==> src/rtl/blowfish_feistel_core.sv <==
// Blowfish-style Feistel round controller with an external F-function.
// The block holds the L/R halves and sequences ROUNDS rounds of
// key-mix / F-call / swap, then the output whitening, over a handshake.
//
// Ports:
//   Clk, RstN             clock, asynchronous active-low reset
//   in_valid/in_ready     input block handshake; din = {L, R}, decrypt latched on accept
//   skey_ready            subkey array P is valid (gates in_ready)
//   P                     ROUNDS+2 subkeys, P[k] at bits [k*HALF_W +: HALF_W]
//   abort                 synchronous cancel of the block in flight
//   out_valid/out_ready   result handshake; dout = {L, R}, held stable while out_valid
//   X, ffunc_enable       registered F operand and one-cycle request pulse
//   Y, ffunc_ready        F result and its valid strobe (any latency >= 0)
module blowfish_feistel_core #(
  parameter int unsigned HALF_W = 64,
  parameter int unsigned ROUNDS = 16
) (
  input  logic                         Clk,
  input  logic                         RstN,
  input  logic                         in_valid,
  output logic                         in_ready,
  input  logic [2*HALF_W-1:0]          din,
  input  logic                         decrypt,
  input  logic                         skey_ready,
  input  logic [(ROUNDS+2)*HALF_W-1:0] P,
  input  logic                         abort,
  output logic                         out_valid,
  input  logic                         out_ready,
  output logic [2*HALF_W-1:0]          dout,
  output logic [HALF_W-1:0]            X,
  output logic                         ffunc_enable,
  input  logic [HALF_W-1:0]            Y,
  input  logic                         ffunc_ready
);

  localparam int unsigned RndW = (ROUNDS > 2) ? $clog2(ROUNDS) : 1;
  localparam int unsigned KeyW = $clog2(ROUNDS + 2);

  typedef enum logic [2:0] {StIdle, StKeymix, StFwait, StFinal, StDone} state_e;

  state_e              state_q;
  logic [HALF_W-1:0]   l_q, r_q, x_q;
  logic [RndW-1:0]     rnd_q;
  logic                dec_q;
  logic [2*HALF_W-1:0] dout_q;
  logic                out_valid_q, fen_q;

  // Subkey selection: decryption walks the P array backwards.
  logic [KeyW-1:0]   km_idx;
  int unsigned       km_base;
  logic [HALF_W-1:0] km_key, fin_r_key, fin_l_key, l_mixed;

  always_comb begin
    km_idx    = dec_q ? (KeyW'(ROUNDS + 1) - KeyW'(rnd_q)) : KeyW'(rnd_q);
    km_base   = 32'(km_idx) * HALF_W;
    km_key    = P[km_base +: HALF_W];
    fin_r_key = dec_q ? P[HALF_W +: HALF_W] : P[ROUNDS*HALF_W +: HALF_W];
    fin_l_key = dec_q ? P[0 +: HALF_W]      : P[(ROUNDS+1)*HALF_W +: HALF_W];
    l_mixed   = l_q ^ km_key;
  end

  assign in_ready     = (state_q == StIdle) && skey_ready;
  assign out_valid    = out_valid_q;
  assign dout         = dout_q;
  assign X            = x_q;
  assign ffunc_enable = fen_q;

  always_ff @(posedge Clk or negedge RstN) begin
    if (!RstN) begin
      state_q     <= StIdle;
      l_q         <= '0;
      r_q         <= '0;
      x_q         <= '0;
      rnd_q       <= '0;
      dec_q       <= 1'b0;
      dout_q      <= '0;
      out_valid_q <= 1'b0;
      fen_q       <= 1'b0;
    end else begin
      // The request is a single-cycle pulse; only KEYMIX raises it.
      fen_q <= 1'b0;
      if (abort && (state_q != StIdle)) begin
        state_q     <= StIdle;
        out_valid_q <= 1'b0;
      end else begin
        case (state_q)
          StIdle: begin
            if (in_valid && skey_ready) begin
              l_q     <= din[2*HALF_W-1:HALF_W];
              r_q     <= din[HALF_W-1:0];
              rnd_q   <= '0;
              dec_q   <= decrypt;
              state_q <= StKeymix;
            end
          end
          StKeymix: begin
            l_q     <= l_mixed;
            x_q     <= l_mixed;
            fen_q   <= 1'b1;
            state_q <= StFwait;
          end
          StFwait: begin
            if (ffunc_ready) begin
              if (rnd_q == RndW'(ROUNDS - 1)) begin
                // Last round leaves the halves unswapped.
                r_q     <= r_q ^ Y;
                state_q <= StFinal;
              end else begin
                l_q     <= r_q ^ Y;
                r_q     <= l_q;
                rnd_q   <= rnd_q + 1'b1;
                state_q <= StKeymix;
              end
            end
          end
          StFinal: begin
            l_q         <= l_q ^ fin_l_key;
            r_q         <= r_q ^ fin_r_key;
            dout_q      <= {l_q ^ fin_l_key, r_q ^ fin_r_key};
            out_valid_q <= 1'b1;
            state_q     <= StDone;
          end
          StDone: begin
            if (out_ready) begin
              out_valid_q <= 1'b0;
              state_q     <= StIdle;
            end
          end
          default: state_q <= StIdle;
        endcase
      end
    end
  end

endmodule

==> config.mk <==
export PLATFORM = asap7
export DESIGN_NAME = blowfish_feistel_core
export DESIGN_NICKNAME = d
export VERILOG_FILES = /design/src/rtl/blowfish_feistel_core.sv
export SDC_FILE = /design/constraint.sdc
export NUM_CORES = 2
export LEC_CHECK = 0
export BUFFER_PORTS_ARGS = -buffer_cell BUFx4_ASAP7_75t_R
export CORE_AREA = 1.2 1.2 51.8 52
export CORNER = BC
export DETAILED_ROUTE_END_ITERATION = 10
export DIE_AREA = 0 0 53 53.2
export SLEW_MARGIN = 20
export SYNTH_ARGS = -nofsm -noshare
export SYNTH_HDL_FRONTEND = slang
export SYNTH_SLANG_ARGS = --single-unit
export TNS_END_PERCENT = 10
==> constraint.sdc <==
# times in ps, capacitances in fF
create_clock -name Clk -period 460 [get_ports Clk]
set_clock_uncertainty 5 [all_clocks]
set_input_delay 115 -clock Clk [delete_from_list [all_inputs] [get_ports Clk]]
set_output_delay 115 -clock Clk [all_outputs]
set_load 1 [all_outputs]
==> qor.csv <==
metric;value;unit
CTS buffer count;22;
Worst Setup End Kind;register;
CORE AREA;2552;um2
final hold violations;0;
RR Startpoint;dec_q;
ys async rst share;100.0;%
Netlist Area Pre-Place;521.7;um2
first-pass GRT wire length;42.10;mm
Total Wirelength;33.19;mm
First-pass DRT Iterations;6;
CP Launch Type;register;
CP Data Required Time;523;ps
final worst path period share;96.37;%
Seq/Total Area, Yosys;23.98;%
post_cts resized;0;
WL M3;13.88;mm
most common cell after layout, fill and taps aside;BUFx4;
die area;2820;um2
GP Congestion;0.6709;
gr ovfl total;0;
Initial Utilization;20.44;%
Fin Setup TNS;0;ps
# IOs;1547;
clock sink count;330;
M4 Wirelength;6.293;mm
cts-stage hold buffer count;0;
post-DP HPWL;27.40;mm
Hold WS;32.96;ps
Max VDD drop;5205;uV
outcome;finished, final reports clean;
Die W;53;um
H-tree Lvls;1;
Final ANT Viol Nets;0;
Critical Path Source;dec_q;
most frequent cells in the layout;BUFx4, AND2x2, AO21x1;
class of the worst hold path;in -> async;
synthesis-to-finish area growth;35.62;%
crit path DAT;507;ps
Max Transition Viols Final;0;
DR vias;56660;
share of layout cells above drive strength 1;58.64;%
DRC Markers;0;
Finish-stage setup viols;0;
WL M2;10.35;mm
Die H;53.20;um
Final nets;7241;
Slew Limit Headroom;8.521;%
Post CTS Setup Buffer Count;0;
Cells after Synth;4269;
Max Clock Freq;2.256;GHz
number of synthesized register bits;330;
fin crit period;443.3;ps
Iter 0 DRT Violations;2191;
vias per inst;8.762;
Leakage;444.2;nW
Filler cells;11580;
Max FO, Critical Path;59;
crit-path max cell delay;87;ps
DR WL/cell;5.131;um
Most used DFF post-synth;DFFASRHQNx1;
dpl cell area;694.9;um2
CP max stage cell;NOR2x2;
# port buffers;1546;
max cap viols;0;
fin area;707.5;um2
final antenna diode count;0;
CP most frequent cell;BUFx3;
RSZ-0062 raised after global routing;false;
worst skew pair latency;76;ps
clock slew at reported path FFs;15;ps
Netlist cell types;36;
GR Util All Layers;13.33;%
Avg Cell Area, Syn;0.1222;um2
largest net degree at the start of global routing;104;
row count;187;
pwr/cell area;20380;nW/um2
clock root cell;BUFx16f;
post-place setup slack;56.09;ps
post-route setup slack;16.72;ps
Max clock buf depth;3;
worst-margin pin slew;292.7;ps
crit-path cells;BUFx3, BUFx3, NOR2x2, BUFx3, AO221x1, OA31x2, AO32x1, AO21x1;
clock tree from TritonCTS;built;
WS Path Type;reg -> reg;
Ys Warns;1;
vias in the first global route;48220;
[layer usage]
metal  track usage, %  part of all wire [%]  vias up
M3              23.90                    42     6693
M5              5.889                   7.8       32
M7             0.1695                  0.14        -
M1                  -                     -    18200
M4              9.381                    19     1243
M2              26.81                    31    30480
M6            0.08115                  0.12       10
[stage by stage]
step	std cells	utilization (%)	power, mW
floorplan	4598	-	10.29
global placement	6425	27.21	13.01
detailed placement	6427	27.23	13.05
CTS	6466	27.71	14.29
global route	6467	27.73	14.73
finish	6467	27.73	14.42
[cells by family after synthesis]
| family | Yosys count | share of synthesized area, % |
|---|---|---|
| AO/OA/AOI/OAI | 1824 | 40.49 |
| buffers and inverters | 769 | 9.155 |
| flip-flops | 330 | 23.98 |
| XOR/XNOR | 258 | 8.102 |
| other | 1 | 0.008384 |
| AND/OR/NAND/NOR | 1087 | 18.26 |
[registers in the layout, indices dropped and copies added (netlist names)]
signal and count:
X 64, dec_q 1, dout 128, ffunc_enable 1, l_q 64, out_valid 1
r_q 64, rnd_q 4, state_q 3
[synth_stat cells, types with 66 or more instances]
cell type    instances  share of area (%)
OAI21x1             66                1.5
AO21x1             588                9.9
OR2x2              256                4.3
OA21x2             392                7.7
AO221x1            377                 11
BUFx2              417                5.8
DFFASRHQNx1        330                 24
NAND2x1            142                2.4
INVx1              333                2.8
XNOR2x2            194                6.0
AO32x1             190                4.2
OA211x2             73                1.6
AND2x2             652                 11
[path summary, 6_finish.rpt]
path                             to  slack [ps]  cells past startpoint
hold reg to reg            dout[40]          44                      2
min in group Clk           dout[40]          44                      2
hold / removal             dout[19]          33                      1
setup reg to reg            l_q[12]          17                      8
setup / recovery            l_q[12]          17                      8
max in group asynchronous   r_q[42]         247                      2
[power by group]
part | leakage [nW] | switching (mW) | internal (mW)
Sequential | 39.4 | 0.390 | 1.95
Clock | 12.1 | 0.475 | 0.734
Combinational | 393 | 5.25 | 5.62
Total | 444 | 6.12 | 8.30
[critical path, delay by kind of cell (launching register included)]
family	cells	cell delay [ps]
buf+inv	3	100
flops	1	61
simple gates	1	87
compound gates	4	100
[layout make-up]
cell class	instances	area, um2	area share, %
clock buffer	30	10.96	1.550
clock inverter	9	1.312	0.1855
inverter	333	14.67	2.073
multi-input combinational	3169	349.6	49.40
sequential	330	125.1	17.68
tap	563	16.42	2.320
tie	330	14.43	2.040
timing repair buffer	1703	175.1	24.75
No activity file was read; power rests on OpenSTA's default activity.
